**src/rtl/mem_access_unit_if.sv**
```systemverilog
// Bundle of the memory-access unit's datapath, control and RAM-side signals.
// Handshake: start_read/start_write are single-cycle requests that are only
// accepted while the unit is idle (busy and done both low); once accepted,
// mem_rd/mem_wr stay high with stable mem_addr/mem_wdata until mem_ready is
// sampled high in the access phase (or the timeout expires), after which done
// pulses for exactly one cycle, coincident with err on a timeout.
interface mem_access_unit_if #(
  parameter int DATA_W = 32,
  parameter int ADDR_W = 9
);
  logic [DATA_W-1:0] bus_in;
  logic              MAR_enable;
  logic              MDR_enable;
  logic              start_read;
  logic              start_write;
  logic [DATA_W-1:0] mem_rdata;
  logic              mem_ready;
  logic [ADDR_W-1:0] mem_addr;
  logic [DATA_W-1:0] mem_wdata;
  logic              mem_rd;
  logic              mem_wr;
  logic [DATA_W-1:0] MAR_data_out;
  logic [DATA_W-1:0] MDR_data_out;
  logic              busy;
  logic              done;
  logic              err;
  logic [1:0]        state_dbg;

  // The unit itself
  modport slave (
    input  bus_in, MAR_enable, MDR_enable, start_read, start_write,
    input  mem_rdata, mem_ready,
    output mem_addr, mem_wdata, mem_rd, mem_wr,
    output MAR_data_out, MDR_data_out, busy, done, err, state_dbg
  );

  // Control unit / RAM side driving the unit
  modport master (
    output bus_in, MAR_enable, MDR_enable, start_read, start_write,
    output mem_rdata, mem_ready,
    input  mem_addr, mem_wdata, mem_rd, mem_wr,
    input  MAR_data_out, MDR_data_out, busy, done, err, state_dbg
  );
endinterface

```
**src/rtl/mem_access_unit.sv**
```systemverilog
// Memory-access unit: owns MAR/MDR and runs one multi-cycle read or write to
// a synchronous RAM with fixed wait states, ready-based completion and a
// timeout. All outputs are registered.
module mem_access_unit #(
  parameter int DATA_W      = 32,
  parameter int ADDR_W      = 9,
  parameter int WAIT_STATES = 1,
  parameter int TIMEOUT     = 16
) (
  input  logic           clock,
  input  logic           clear,
  mem_access_unit_if.slave bus
);

  typedef enum logic [1:0] {
    S_IDLE   = 2'd0,
    S_WAIT   = 2'd1,
    S_ACCESS = 2'd2,
    S_DONE   = 2'd3
  } state_t;

  // Wait counter preload: last wait cycle index; unused when WAIT_STATES is 0.
  localparam logic [3:0] WAIT_LAST = 4'((WAIT_STATES == 0) ? 0 : WAIT_STATES - 1);
  // Timeout fires on the edge where the miss count would reach TIMEOUT.
  localparam logic [7:0] TO_LAST   = 8'(TIMEOUT - 1);

  state_t            state_q, state_d;
  logic              op_wr_q, op_wr_d;
  logic              rd_q, rd_d;
  logic              wr_q, wr_d;
  logic              busy_q, busy_d;
  logic              done_q, done_d;
  logic              err_q, err_d;
  logic              timeout_hit;
  logic [3:0]        wcnt_q, wcnt_d;
  logic [7:0]        tcnt_q, tcnt_d;
  logic [DATA_W-1:0] mar_q, mar_d;
  logic [DATA_W-1:0] mdr_q, mdr_d;
  logic [ADDR_W-1:0] addr_q, addr_d;
  logic [DATA_W-1:0] wdata_q, wdata_d;
  logic              start_any;

  assign start_any = bus.start_read | bus.start_write;

  // Next-state logic: idle -> (wait) -> access -> done -> idle.
  always_comb begin
    state_d     = state_q;
    timeout_hit = 1'b0;
    case (state_q)
      S_IDLE: begin
        if (start_any) state_d = (WAIT_STATES == 0) ? S_ACCESS : S_WAIT;
      end
      S_WAIT: begin
        if (wcnt_q == 4'd0) state_d = S_ACCESS;
      end
      S_ACCESS: begin
        if (bus.mem_ready) begin
          state_d = S_DONE;
        end else if (tcnt_q == TO_LAST) begin
          state_d     = S_DONE;
          timeout_hit = 1'b1;
        end
      end
      S_DONE:  state_d = S_IDLE;
      default: state_d = S_IDLE;
    endcase
  end

  // Output next-values, derived from the next state so they register cleanly.
  always_comb begin
    op_wr_d = op_wr_q;
    // Read wins when both starts arrive together.
    if (state_q == S_IDLE && start_any) op_wr_d = bus.start_write & ~bus.start_read;
    busy_d = (state_d == S_WAIT) || (state_d == S_ACCESS);
    rd_d   = busy_d & ~op_wr_d;
    wr_d   = busy_d & op_wr_d;
    done_d = (state_d == S_DONE);
    err_d  = timeout_hit;
  end

  // Datapath next-values: MAR/MDR loads, access latching, counters.
  always_comb begin
    mar_d   = mar_q;
    mdr_d   = mdr_q;
    addr_d  = addr_q;
    wdata_d = wdata_q;
    wcnt_d  = wcnt_q;
    tcnt_d  = tcnt_q;
    case (state_q)
      S_IDLE: begin
        if (bus.MAR_enable) mar_d = bus.bus_in;
        if (bus.MDR_enable) mdr_d = bus.bus_in;
        if (start_any) begin
          // Forwarded values: a coincident load is what the access uses.
          addr_d  = mar_d[ADDR_W-1:0];
          wdata_d = mdr_d;
          wcnt_d  = WAIT_LAST;
          tcnt_d  = 8'd0;
        end
      end
      S_WAIT: begin
        if (wcnt_q != 4'd0) wcnt_d = wcnt_q - 4'd1;
      end
      S_ACCESS: begin
        if (bus.mem_ready) begin
          if (!op_wr_q) mdr_d = bus.mem_rdata;
        end else begin
          tcnt_d = tcnt_q + 8'd1;
        end
      end
      default: ;
    endcase
  end

  // State and strobe registers.
  always_ff @(posedge clock or negedge clear) begin
    if (!clear) begin
      state_q <= S_IDLE;
      op_wr_q <= 1'b0;
      rd_q    <= 1'b0;
      wr_q    <= 1'b0;
      busy_q  <= 1'b0;
      done_q  <= 1'b0;
      err_q   <= 1'b0;
    end else begin
      state_q <= state_d;
      op_wr_q <= op_wr_d;
      rd_q    <= rd_d;
      wr_q    <= wr_d;
      busy_q  <= busy_d;
      done_q  <= done_d;
      err_q   <= err_d;
    end
  end

  // Datapath registers.
  always_ff @(posedge clock or negedge clear) begin
    if (!clear) begin
      mar_q   <= '0;
      mdr_q   <= '0;
      addr_q  <= '0;
      wdata_q <= '0;
      wcnt_q  <= '0;
      tcnt_q  <= '0;
    end else begin
      mar_q   <= mar_d;
      mdr_q   <= mdr_d;
      addr_q  <= addr_d;
      wdata_q <= wdata_d;
      wcnt_q  <= wcnt_d;
      tcnt_q  <= tcnt_d;
    end
  end

  assign bus.mem_addr     = addr_q;
  assign bus.mem_wdata    = wdata_q;
  assign bus.mem_rd       = rd_q;
  assign bus.mem_wr       = wr_q;
  assign bus.MAR_data_out = mar_q;
  assign bus.MDR_data_out = mdr_q;
  assign bus.busy         = busy_q;
  assign bus.done         = done_q;
  assign bus.err          = err_q;
  assign bus.state_dbg    = state_q;

endmodule

```
**src/flat_wrapper.sv**
```systemverilog
// flat-port wrapper written by rule: the top's interface ports become plain ports
module mem_access_unit_flat 
#(
  parameter int DATA_W      = 32,
  parameter int ADDR_W      = 9,
  parameter int WAIT_STATES = 1,
  parameter int TIMEOUT     = 16
)
  (clock, clear, bus_bus_in, bus_MAR_enable, bus_MDR_enable, bus_start_read, bus_start_write, bus_mem_rdata, bus_mem_ready, bus_mem_addr, bus_mem_wdata, bus_mem_rd, bus_mem_wr, bus_MAR_data_out, bus_MDR_data_out, bus_busy, bus_done, bus_err, bus_state_dbg);
  mem_access_unit_if #(.DATA_W(DATA_W), .ADDR_W(ADDR_W)) bus_i ();
  input  logic clock;
  input  logic clear;
  input wire logic [$bits(bus_i.bus_in)-1:0] bus_bus_in;
  input wire logic [$bits(bus_i.MAR_enable)-1:0] bus_MAR_enable;
  input wire logic [$bits(bus_i.MDR_enable)-1:0] bus_MDR_enable;
  input wire logic [$bits(bus_i.start_read)-1:0] bus_start_read;
  input wire logic [$bits(bus_i.start_write)-1:0] bus_start_write;
  input wire logic [$bits(bus_i.mem_rdata)-1:0] bus_mem_rdata;
  input wire logic [$bits(bus_i.mem_ready)-1:0] bus_mem_ready;
  output wire logic [$bits(bus_i.mem_addr)-1:0] bus_mem_addr;
  output wire logic [$bits(bus_i.mem_wdata)-1:0] bus_mem_wdata;
  output wire logic [$bits(bus_i.mem_rd)-1:0] bus_mem_rd;
  output wire logic [$bits(bus_i.mem_wr)-1:0] bus_mem_wr;
  output wire logic [$bits(bus_i.MAR_data_out)-1:0] bus_MAR_data_out;
  output wire logic [$bits(bus_i.MDR_data_out)-1:0] bus_MDR_data_out;
  output wire logic [$bits(bus_i.busy)-1:0] bus_busy;
  output wire logic [$bits(bus_i.done)-1:0] bus_done;
  output wire logic [$bits(bus_i.err)-1:0] bus_err;
  output wire logic [$bits(bus_i.state_dbg)-1:0] bus_state_dbg;
  assign bus_i.bus_in = bus_bus_in;
  assign bus_i.MAR_enable = bus_MAR_enable;
  assign bus_i.MDR_enable = bus_MDR_enable;
  assign bus_i.start_read = bus_start_read;
  assign bus_i.start_write = bus_start_write;
  assign bus_i.mem_rdata = bus_mem_rdata;
  assign bus_i.mem_ready = bus_mem_ready;
  assign bus_mem_addr = bus_i.mem_addr;
  assign bus_mem_wdata = bus_i.mem_wdata;
  assign bus_mem_rd = bus_i.mem_rd;
  assign bus_mem_wr = bus_i.mem_wr;
  assign bus_MAR_data_out = bus_i.MAR_data_out;
  assign bus_MDR_data_out = bus_i.MDR_data_out;
  assign bus_busy = bus_i.busy;
  assign bus_done = bus_i.done;
  assign bus_err = bus_i.err;
  assign bus_state_dbg = bus_i.state_dbg;
  mem_access_unit #(.DATA_W(DATA_W), .ADDR_W(ADDR_W), .WAIT_STATES(WAIT_STATES), .TIMEOUT(TIMEOUT)) u_core (.clock(clock), .clear(clear), .bus(bus_i));
endmodule
```
**config.mk**
```make
export PLATFORM = ihp-sg13g2
export DESIGN_NAME = mem_access_unit_flat
export DESIGN_NICKNAME = d
export VERILOG_FILES = /design/src/rtl/mem_access_unit_if.sv /design/src/rtl/mem_access_unit.sv /design/src/flat_wrapper.sv
export SDC_FILE = /design/constraint.sdc
export NUM_CORES = 1
export LEC_CHECK = 0
export BUFFER_PORTS_ARGS = -buffer_cell sg13g2_buf_4
export CAP_MARGIN = 20
export CORE_UTILIZATION = 50
export DETAILED_ROUTE_END_ITERATION = 6
export PLACE_DENSITY = 0.78
export SETUP_SLACK_MARGIN = 0.05
export SYNTH_ARGS = -nofsm -noshare
export SYNTH_HDL_FRONTEND = slang
export SYNTH_SLANG_ARGS = --single-unit
```
**constraint.sdc**
```tcl
create_clock -name clock -period 1.7 [get_ports clock]
set_input_delay 0.34 -clock clock [delete_from_list [all_inputs] [get_ports clock]]
set_output_delay 0.34 -clock clock [all_outputs]
set_load 0.03 [all_outputs]
```
# Yosys cells after proc, flatten, opt, wreduce, memory -nomap -nowiden
# Index checks and enable logic that the tools add are counted.
dict set report totals {
  word_cells 66
  ff_bits 125
  input_bits 71
}
dict set report op_classes {
  mux 20
  addsub 2
  n_eq_ne 12
  n_bitwise 6
  n_reduce_logical 12
}
# cell count
set ops {}
lappend ops {{32-bit two-way mux} 3}
lappend ops {{32-bit one-hot mux with 2 select lines} 1}
lappend ops {{8-bit two-way mux} 2}
lappend ops {{8-bit one-hot mux with 2 select lines} 1}
lappend ops {{9-bit two-way mux} 1}
lappend ops {{3-bit AND reduction} 3}
lappend ops {{8-bit by 1-bit adder with 8-bit output, second input constant} 1}
lappend ops {{2-bit == test, second input constant} 4}
lappend ops {{8-bit by 4-bit == test with 1-bit output, second input constant} 1}
lappend ops {{2-bit two-way mux} 4}
lappend ops {{4-bit two-way mux} 2}
lappend ops {{2-bit one-hot mux with 4 select lines} 1}
lappend ops {{4-bit one-hot mux with 2 select lines} 1}
lappend ops {{2-bit != test, second input constant} 3}
lappend ops {{2-bit by 1-bit == test with 1-bit output, second input constant} 2}
lappend ops {{4-bit zero test} 1}
lappend ops {{1-bit two-way mux} 4}
lappend ops {{2-bit by 1-bit != test with 1-bit output, second input constant} 2}
lappend ops {{2-bit AND reduction} 2}
lappend ops {{2-bit nonzero test} 2}
lappend ops {{4-bit nonzero test} 1}
lappend ops {{4-bit by 1-bit subtractor with 4-bit output, second input constant} 1}
lappend ops {{1-bit bitwise AND} 3}
lappend ops {{2-bit zero test} 1}
lappend ops {{4 further kinds} 5}

# Longest topological paths before layout
# Gate-level depths: netlist of run 1.
dict set report logic_depth {
  word_depth 7
  ltp_mapped 7
  ltp_nobuf 4
}

# Least setup slack after synthesis of run 1
# OpenSTA, ideal clock, no wires.
dict set report synth_path {
  path_kind {reg2reg}
  start {register u_core.state_q[1] (netlist: u_core.bus.state_dbg[1])}
  end {register u_core.mdr_q[10] (netlist: u_core.bus.MDR_data_out[10])}
  slack_ns 0.669
  synth_period_minus_slack_ns 1.031
  arrival_time_ns 0.903
  path_stages_with_launch 8
  path_cell_list {dfrbpq_1 -> buf_8 -> nor2b_2 -> buf_4 -> o21ai_1 -> buf_4 -> buf_8 -> a22oi_1}
}
dict set report synth_between {
  elab_chain_len 3
  word_cells_on_any_way 7
}
# item line_no
set synth_lines {}
lappend synth_lines {{from (decl)} mem_access_unit.sv:27} ;# state_t state_q, state_d;
lappend synth_lines {{from (signal assigned)} mem_access_unit.sv:126} ;# state_q <= state_d;
lappend synth_lines {{2-bit == test or 2-bit zero test (tied branches)} mem_access_unit.sv:89} ;# case (state_q)
lappend synth_lines {{2-bit != test (no line) or 2-bit nonzero test (tied branches)} n/a}
lappend synth_lines {{3-bit AND reduction (no line)} n/a}
lappend synth_lines {{to (signal assigned)} mem_access_unit.sv:147} ;# mdr_q <= mdr_d;
lappend synth_lines {{to (decl)} mem_access_unit.sv:38} ;# logic [DATA_W-1:0] mdr_q, mdr_d;
# Parallel ways exist; a longest one is shown, timed or not.
# A chain may end at the register's enable or synchronous reset.

# Worst setup path after layout of run 1
dict set report layout_path {
  start {register u_core.state_q[1] (netlist: u_core.bus.state_dbg[1])}
  end {register u_core.mdr_q[15] (netlist: u_core.bus.MDR_data_out[15])}
}
# Same word-level chain as after synthesis.

==> results of run 1 <==
[routing by layer]
metal | global-route usage [%] | vias up | wire [um]
Metal5 | 0 | - | 5
Metal4 | 0.2607 | 2 | 880
Metal3 | 15.70 | 170 | 10880
Metal2 | 27.12 | 2365 | 13560
Metal1 | - | 2580 | -
[area by class of cell]
type                       count  area [sq um]  share of cell area [%]
sequential                   125          6124                   41.52
multi-input combinational    365          3591                   24.35
timing repair buffer         261          3311                   22.45
clock buffer                  49          1504                   10.20
inverter                      37         201.4                   1.366
clock inverter                 3         16.33                  0.1107
[kinds of logic (layout without fill, tap and decap cells)]
family	Yosys count	count (layout)
AOI/OAI and AO/OA	166	166
and+or+nand+nor	163	163
DFF	125	125
buffers and inverters	81	350
muxes	35	35
xor gates and xnor gates	1	1
[cell usage in the layout (no fill, tap or decap), drive strengths merged]
cell type    n
a21o         3
a21oi       92
a22oi       34
and2         2
and4         1
buf        310
dfrbpq     125
inv         40
mux2        35
nand2        7
nand2b      38
nand3        7
nand3b       1
nand4        1
nor2        84
nor2b       14
nor3         4
nor4         2
o21ai       37
or2          1
or4          1
xor2         1
[sequential cells by signal (all words and copies together), names as in the netlist]
signal and cells:
u_core.bus.MAR_data_out 32, u_core.bus.MDR_data_out 32, u_core.bus.mem_wdata 32, u_core.bus.mem_addr 9, u_core.tcnt_q 8, u_core.wcnt_q 4, u_core.bus.state_dbg 2, u_core.bus.busy 1
u_core.bus.done 1, u_core.bus.err 1, u_core.bus.mem_rd 1, u_core.bus.mem_wr 1, u_core.op_wr_q 1
[report_power, final]
part           internal (W)  total (W)  switching [W]
Sequential          0.00580    0.00638       0.000581
Clock               0.00279    0.00389        0.00110
Combinational       0.00226    0.00518        0.00291
Total                0.0108     0.0154        0.00459
[worst max-delay path by stage]
stage	slack (ns)	endpoint	cells past startpoint
finish	0.24	u_core.bus.MDR_data_out[15]	6
global route	0.14	u_core.bus.MDR_data_out[15]	6
global placement	0.36	u_core.bus.MDR_data_out[14]	6
detailed placement	0.30	u_core.bus.MDR_data_out[15]	6
CTS	0.27	u_core.bus.MDR_data_out[15]	6
floorplan	0.67	u_core.bus.MDR_data_out[10]	7
[stage by stage]
stage	util (%)	total power [W]	std cells	setup slack, ns
global route	70.83	0.01609	840	0.1394
global placement	63.49	0.01140	787	0.3574
CTS	70.83	0.01550	840	0.2730
finish	70.83	0.01544	840	0.2416
detailed placement	63.52	0.01156	788	0.3011
floorplan	-	0.009353	571	0.6687
==> impl_metrics.py, run 1 <==
metrics = {
    "outcome": {
        "status": "finished, violations left",
        "failed_checks": "fanout limit",
    },
    "detailed_routing": {
        "dr.pass1.iters": 5,
        "avgRoutedWirePerCell_um": 30.16,
        "num_vias": 5117,
        "wl_um": 25330,
        "vias_per_cell": 6.092,
        "drc": 0,
        "drt_iter0_markers": 372,
        "final_antenna_net_count": 0,
    },
    "clock_tree": {
        "cts_buffer_depth": 3,
        "cts_hold_buf": 0,
        "cts.sinks": 125,
        "clkTransAtPathRegs_ns": 0.02,
        "h-tree-depth": 5,
        "numCtsBuffers": 49,
        "cts-root-buf": "buf_8",
        "insertion_delay_ns": 0.36,
        "ctsResizeCount": 0,
        "cts_setup_buffers": 0,
        "cts_tree": "done",
    },
    "worst_hold_path": {
        "min-delay-start": "bus_start_read",
        "holdPathEnd": "u_core.op_wr_q",
        "hold_path_class": "in -> reg",
        "hold_depth": 2,
    },
    "worst_setup_path": {
        "reg2reg_depth": 6,
        "cp-end-kind": "flip-flop",
        "crit_family": "simple AND/OR/NAND/NOR gates",
        "cp_cell_sequence": "buf_1 > nand2b_1 > nand2_2 > buf_1 > o21ai_1 > a22oi_1",
        "cp_slowest_cell": "nand2b_1",
        "startpoint": "u_core.bus.state_dbg[1]",
        "r2r-end": "u_core.bus.MDR_data_out[15]",
        "crit_fanout": 8,
        "max_stage_delay_ns": 0.28,
        "arrival_ns": 1.68,
        "required_ns": 1.92,
        "crit_path_frequent_cell": "buf_1",
        "critical_path_class": "reg -> reg",
        "rr_startpoint": "u_core.bus.state_dbg[1]",
        "path_buf_inv": 2,
        "r2r_slack_ns": 0.24,
        "start_kind": "flip-flop",
    },
    "logic_synthesis": {
        "synth_common_cells": "dfrbpq_1 (125), a21oi_1 (90), nor2_1 (83)",
        "yosys_warnings": 1,
        "synthCells": 571,
        "netlist_area_sq_um": 10570,
        "avgSynthCellArea_sq_um": 18.51,
        "synth.distinct_cells": 30,
        "yosysSeqAreaShare_pct": 57.96,
        "synthMuxAreaShare_pct": 6.045,
        "synth_top_cell_by_area": "dfrbpq_1",
        "syn_nets": 642,
        "yosys_register_bits": 125,
        "synth_compound_area_share_pct": 15.03,
        "yosys-top-cells-area": "dfrbpq_1 (58%), a21oi_1 (7.7%), nor2_1 (5.7%)",
        "yosysMostFrequentCell": "dfrbpq_1",
        "synth_xor_area_share_pct": 0.1374,
        "ys_dominant_reg_cell": "dfrbpq_1",
        "yosysTopAreaCellShare_pct": 57.96,
        "synthSimpleGateAreaFrac_pct": 12.76,
        "synth_comb_area_leader": "compound AO/OA/AOI/OAI gates",
    },
    "timing": {
        "worstMarginPinSlew_ns": 0.4208,
        "rsz0062_at_grt": "no",
        "tns_ns": 0,
        "timing.fmax_ghz": 0.6857,
        "hold_ws_ns": 0.1801,
        "drv_fanout": 1,
        "fin_crit_ns": 1.458,
        "relSlewSlack_pct": 83.22,
        "finalMaxSlewViolations": 0,
        "hold_viol": 0,
        "clock_skew_ns": 0.007369,
        "setup_viol": 0,
        "finalCritPeriodShare_pct": 85.79,
    },
    "floorplanning": {
        "std_cell_rows": 38,
        "start_util_pct": 50.75,
        "dieHeight_um": 180.4,
        "io_pins": 183,
        "tap_cells": 0,
        "chipWidth_um": 180.4,
        "design.die.area_sq_um": 32540,
        "core_sq_um": 20820,
    },
    "power": {
        "power_leakage_nw": 524.9,
        "ir_drop_uv": 12160,
        "powerDensity_nw_per_um2": 1047,
    },
    "place": {
        "hpwl_um": 19640,
        "place_area_sq_um": 13230,
        "portBuffers": 182,
        "routabilityCongestion": 0.5609,
    },
    "global_routing": {
        "grt_pass1_vias": 5285,
        "gr-usage-all-layers_pct": 10.43,
        "grt_overflow": 0,
        "grt_pass1_wl_um": 38710,
        "grt_max_degree": 17,
        "antenna_found_initial": 0,
    },
    "job": {
        "maxCapViolCount": 0,
    },
    "finish": {
        "n_antenna_cell": 0,
        "nFillCells": 899,
        "drive_gt1_share_pct": 29.64,
        "stdcell_area_sq_um": 14750,
        "syn_to_final_growth_pct": 39.56,
        "layout.nets": 910,
    },
}
(Power assumes the default switching activity.)
==> inputs of run 2 (changes only) <==
--- a/config.mk
+++ b/config.mk
@@ -7,9 +7,11 @@
 export LEC_CHECK = 0
 export BUFFER_PORTS_ARGS = -buffer_cell sg13g2_buf_4
 export CAP_MARGIN = 20
-export CORE_UTILIZATION = 50
+export CELL_PAD_IN_SITES_DETAIL_PLACEMENT = 0
+export CELL_PAD_IN_SITES_GLOBAL_PLACEMENT = 2
+export CORE_UTILIZATION = 37
 export DETAILED_ROUTE_END_ITERATION = 6
-export PLACE_DENSITY = 0.78
+export PLACE_DENSITY_LB_ADDON = 0.1
 export SETUP_SLACK_MARGIN = 0.05
 export SYNTH_ARGS = -nofsm -noshare
 export SYNTH_HDL_FRONTEND = slang
==> impl_metrics.py, run 2 (synthesized netlist as in run 1, its figures left out) <==
metrics = {
    "finish": {
        "layout.nets": 913,
        "layout_common_cells": "buf_4 (182), dfrbpq_1 (125), a21oi_1 (90)",
        "instances_no_fill": 843,
        "layout_commonest_cell": "buf_4",
        "utilization_pct": 52.47,
        "n_antenna_cell": 0,
        "drive_gt1_share_pct": 29.30,
        "syn_to_final_growth_pct": 39.13,
    },
    "detailed_routing": {
        "vias_per_cell": 5.657,
        "metal4_wirelength_um": 210,
        "drc": 0,
        "wl_metal3_um": 12050,
        "drt_iter0_markers": 171,
        "wl_um": 25450,
        "final_antenna_net_count": 0,
        "avgRoutedWirePerCell_um": 30.18,
        "num_vias": 4769,
        "metal2Wirelength_um": 13180,
        "top_layer": "Metal4",
        "dr.pass1.iters": 4,
    },
    "outcome": {
        "failed_checks": "fanout limit",
        "status": "finished, violations left",
    },
    "power": {
        "ir_drop_uv": 11420,
        "powerDensity_nw_per_um2": 1040,
        "power_leakage_nw": 955.4,
        "p_total_w": 0.01530,
    },
    "floorplanning": {
        "tap_cells": 0,
        "start_util_pct": 37.71,
        "io_pins": 183,
        "design.die.area_sq_um": 41610,
        "core_sq_um": 28020,
        "std_cell_rows": 44,
        "chipWidth_um": 204.0,
        "dieHeight_um": 204.0,
    },
    "global_routing": {
        "grt_max_degree": 17,
        "grt_overflow": 0,
        "antenna_found_initial": 0,
        "grt_pass1_vias": 5293,
        "gr-usage-all-layers_pct": 8.376,
        "grt_pass1_wl_um": 39010,
    },
    "place": {
        "hpwl_um": 20370,
        "dp.cells": 791,
        "routabilityCongestion": 0.5605,
        "post-place-ws_ns": 0.2852,
        "portBuffers": 182,
    },
    "timing": {
        "finalMaxSlewViolations": 0,
        "timing.fmax_ghz": 0.7599,
        "drv_fanout": 1,
        "hold_viol": 0,
        "clock_skew_ns": 0.003757,
        "fin_crit_ns": 1.316,
        "finalCritPeriodShare_pct": 77.41,
        "relSlewSlack_pct": 85.56,
        "setup_slack_ns": 0.3840,
        "worstMarginPinSlew_ns": 0.3622,
        "rsz0062_at_grt": "no",
        "tns_ns": 0,
        "setup_viol": 0,
    },
    "worst_setup_path": {
        "max_stage_delay_ns": 0.33,
        "cp_slowest_cell": "o21ai_1",
        "crit_path_frequent_cell": "buf_2",
        "crit_family": "compound AO/OA/AOI/OAI gates",
        "start_kind": "flip-flop",
        "arrival_ns": 1.55,
        "cp_cell_sequence": "nor2b_2 > o21ai_1 > buf_2 > buf_2 > a22oi_1",
        "crit_fanout": 8,
        "cp-end-kind": "flip-flop",
        "required_ns": 1.93,
        "critical_path_class": "reg -> reg",
        "path_buf_inv": 2,
    },
    "clock_tree": {
        "cts-root-buf": "buf_8",
        "cts.sinks": 125,
        "cts_setup_buffers": 0,
        "cts_buffer_depth": 3,
        "insertion_delay_ns": 0.37,
        "cts_hold_buf": 0,
        "cts_tree": "done",
        "ctsResizeCount": 0,
        "clkTransAtPathRegs_ns": 0.02,
        "h-tree-depth": 5,
        "numCtsBuffers": 49,
    },
    "job": {
        "maxCapViolCount": 0,
    },
    "worst_hold_path": {
        "hold_path_class": "in -> reg",
    },
}
-- run 2: through the flow --
| stage | cell area [sq um] | hold slack (ns) |
|---|---|---|
| detailed placement | 13180 | 0.2912 |
| global route | 14700 | 0.1457 |
| global placement | 13180 | 0.2777 |
| CTS | 14700 | 0.1550 |
| floorplan | 10570 | 0.2680 |
| finish | 14700 | 0.1775 |
-- run 2: worst paths after layout --
check / start / endpoint / slack (ns) / cells past startpoint
max in group asynchronous: clear / u_core.bus.mem_wdata[31] / 0.96 / 3
min: bus_bus_in[18] / u_core.bus.MAR_data_out[18] / 0.18 / 2
max: u_core.bus.state_dbg[1] / u_core.bus.MDR_data_out[9] / 0.38 / 5
min reg2reg: u_core.wcnt_q[3] / u_core.wcnt_q[3] / 0.30 / 2
min in group asynchronous: clear / u_core.bus.MAR_data_out[17] / 0.20 / 1
max reg2reg: u_core.bus.state_dbg[1] / u_core.bus.MDR_data_out[9] / 0.38 / 5
-- run 2: final cells by class --
type / instances / area [sq um]
clock buffer: 49 / 1504
clock inverter: 3 / 16.33
sequential: 125 / 6124
multi-input combinational: 365 / 3591
fill: 1579 / 13320
timing repair buffer: 264 / 3266
inverter: 37 / 201.4
-- run 2: metal layers --
layer   vias up  track usage (%)
Metal2     2151            20.07
Metal3       31            14.04
Metal5        -                0
Metal1     2587                -
Metal4        0                0
-- run 2: power by group --
part           switching (W)  internal (W)  total, W
clock network        0.00110       0.00279   0.00389
logic                0.00282       0.00220   0.00503
registers           0.000586       0.00580   0.00638
total                0.00451        0.0108    0.0153
==> inputs of run 3 (changes only) <==
--- a/config.mk
+++ b/config.mk
@@ -9,7 +9,7 @@
 export CAP_MARGIN = 20
 export CELL_PAD_IN_SITES_DETAIL_PLACEMENT = 0
 export CELL_PAD_IN_SITES_GLOBAL_PLACEMENT = 2
-export CORE_UTILIZATION = 37
+export CORE_UTILIZATION = 31
 export DETAILED_ROUTE_END_ITERATION = 6
 export PLACE_DENSITY_LB_ADDON = 0.1
 export SETUP_SLACK_MARGIN = 0.05
==> constraint.sdc (replaced) <==
create_clock -name clock -period 1.15 [get_ports clock]
set_input_delay 0.23 -clock clock [delete_from_list [all_inputs] [get_ports clock]]
set_output_delay 0.23 -clock clock [all_outputs]
set_load 0.03 [all_outputs]
==> impl_metrics.py, run 3 (synthesized netlist as in run 1, its figures left out) <==
metrics = {
    "outcome": {
        "status": "finished, violations left",
        "failed_checks": "fanout limit",
    },
    "clock_tree": {
        "insertion_delay_ns": 0.37,
        "clkTransAtPathRegs_ns": 0.02,
        "cts_buffer_depth": 3,
        "cts.sinks": 125,
        "h-tree-depth": 5,
        "numCtsBuffers": 49,
        "cts-root-buf": "buf_8",
        "cts_tree": "done",
        "cts_setup_buffers": 0,
    },
    "place": {
        "portBuffers": 182,
        "routabilityCongestion": 0.5752,
        "dp.cells": 810,
        "hpwl_um": 21780,
    },
    "floorplanning": {
        "start_util_pct": 31.60,
        "chipWidth_um": 219.6,
        "tap_cells": 0,
        "io_pins": 183,
        "core_sq_um": 33440,
        "design.die.area_sq_um": 48240,
        "dieHeight_um": 219.6,
        "std_cell_rows": 48,
    },
    "global_routing": {
        "grt_pass1_vias": 5429,
        "gr-usage-all-layers_pct": 7.709,
        "antenna_found_initial": 0,
        "grt_overflow": 0,
        "grt_max_degree": 17,
        "grt_pass1_wl_um": 41270,
    },
    "finish": {
        "ff_latch_area_sq_um": 6127,
        "multi_input_area_sq_um": 3600,
        "n_antenna_cell": 0,
        "nFillCells": 1968,
        "syn_to_final_growth_pct": 43.63,
        "layout_commonest_cell": "buf_4",
        "drive_gt1_share_pct": 33.87,
        "instances_no_fill": 862,
        "layout.nets": 932,
        "layout_common_cells": "buf_4 (188), dfrbpq_1 (123), a21oi_1 (90)",
    },
    "power": {
        "power_leakage_nw": 1277,
        "ir_drop_uv": 26040,
        "powerDensity_nw_per_um2": 1530,
    },
    "timing": {
        "rsz0062_at_grt": "no",
        "fin_crit_ns": 1.040,
        "worstMarginPinSlew_ns": 0.2288,
        "relSlewSlack_pct": 90.87,
        "tns_ns": 0,
        "clock_skew_ns": 0.003995,
        "setup_viol": 0,
        "hold_viol": 0,
        "timing.fmax_ghz": 0.9617,
        "finalCritPeriodShare_pct": 90.42,
        "drv_fanout": 1,
        "finalMaxSlewViolations": 0,
    },
    "detailed_routing": {
        "drt_iter0_markers": 209,
        "avgRoutedWirePerCell_um": 31.70,
        "num_vias": 4946,
        "dr.pass1.iters": 4,
        "wl_um": 27320,
        "metal4_wirelength_um": 172,
        "wl_metal3_um": 13090,
        "drc": 0,
        "vias_per_cell": 5.738,
        "metal2Wirelength_um": 14060,
        "final_antenna_net_count": 0,
    },
    "worst_setup_path": {
        "arrival_ns": 0.81,
        "cp_slowest_cell": "dfrbpq_2",
        "cp_cell_sequence": "buf_2 > buf_4",
        "crit_fanout": 5,
        "cp-end-kind": "output port",
        "critical_path_class": "reg -> out",
        "crit_family": "flip-flops",
        "required_ns": 0.92,
        "start_kind": "flip-flop",
        "path_buf_inv": 2,
        "max_stage_delay_ns": 0.22,
    },
    "job": {
        "maxCapViolCount": 0,
    },
    "worst_hold_path": {
        "hold_path_class": "in -> reg",
    },
}
[run 3: final timing paths]
check	start	to	slack [ns]	cells after the start
min in group asynchronous	clear	u_core.bus.mem_wdata[1]	0.20	2
max	u_core.bus.state_dbg[0]	bus_state_dbg[0]	0.11	2
min	bus_bus_in[10]	u_core.bus.MAR_data_out[10]	0.06	2
max reg2reg	u_core.tcnt_q[1]	u_core.tcnt_q[7]	0.12	4
max in group asynchronous	clear	u_core.bus.MDR_data_out[7]	0.60	3
min reg2reg	u_core.wcnt_q[3]	u_core.wcnt_q[3]	0.30	2
[run 3: layer usage]
layer   track usage [%]  vias up  part of all wire (%)
Metal5                0        -                     0
Metal4                0        0                  0.63
Metal3            13.07       50                    48
Metal2            18.24     2270                    51
Metal1                -     2626                     -
[run 3: worst register-to-register path, stage by stage, from the launching register on]
cell and delay, ns:
dfrbpq_1 0.23, and4_1 0.24, nand4_1 0.17, a21o_1 0.15, a21o_1 0.11
[run 3: cell type report]
type                       instances  share of cell area, %
sequential                       125                  40.37
timing repair buffer             283                  24.57
multi-input combinational        365                  23.72
clock buffer                      49                  9.910
inverter                          37                  1.327
clock inverter                     3                 0.1076
[run 3: power breakdown]
group	internal [W]	total (W)	switching, W
Clock	0.00412	0.00575	0.00163
Combinational	0.00371	0.00806	0.00435
Sequential	0.00858	0.00941	0.000830
[run 3: through the flow]
stage                     power, W  cell area, sq um  worst slack [ns]  util, %  hold slack, ns
after floorplan            0.01383             10570            0.1187        -          0.2680
after global placement     0.01751             13620           0.05362    40.74          0.2810
after detailed placement   0.01761             13630           0.02877    40.76          0.2911
after CTS                  0.02345             15160           0.08389    45.33         0.03400
after global routing       0.02437             15180           0.05080    45.38         0.03045
final                      0.02322             15180            0.1102    45.38         0.06164
[run 3: repair_timing]
action                                  in CTS  in global routing
endpoints found under the setup margin       2                 15
hold buffers                                 0                  0
resized for setup                            4                  5
pin swaps                                    0                  0
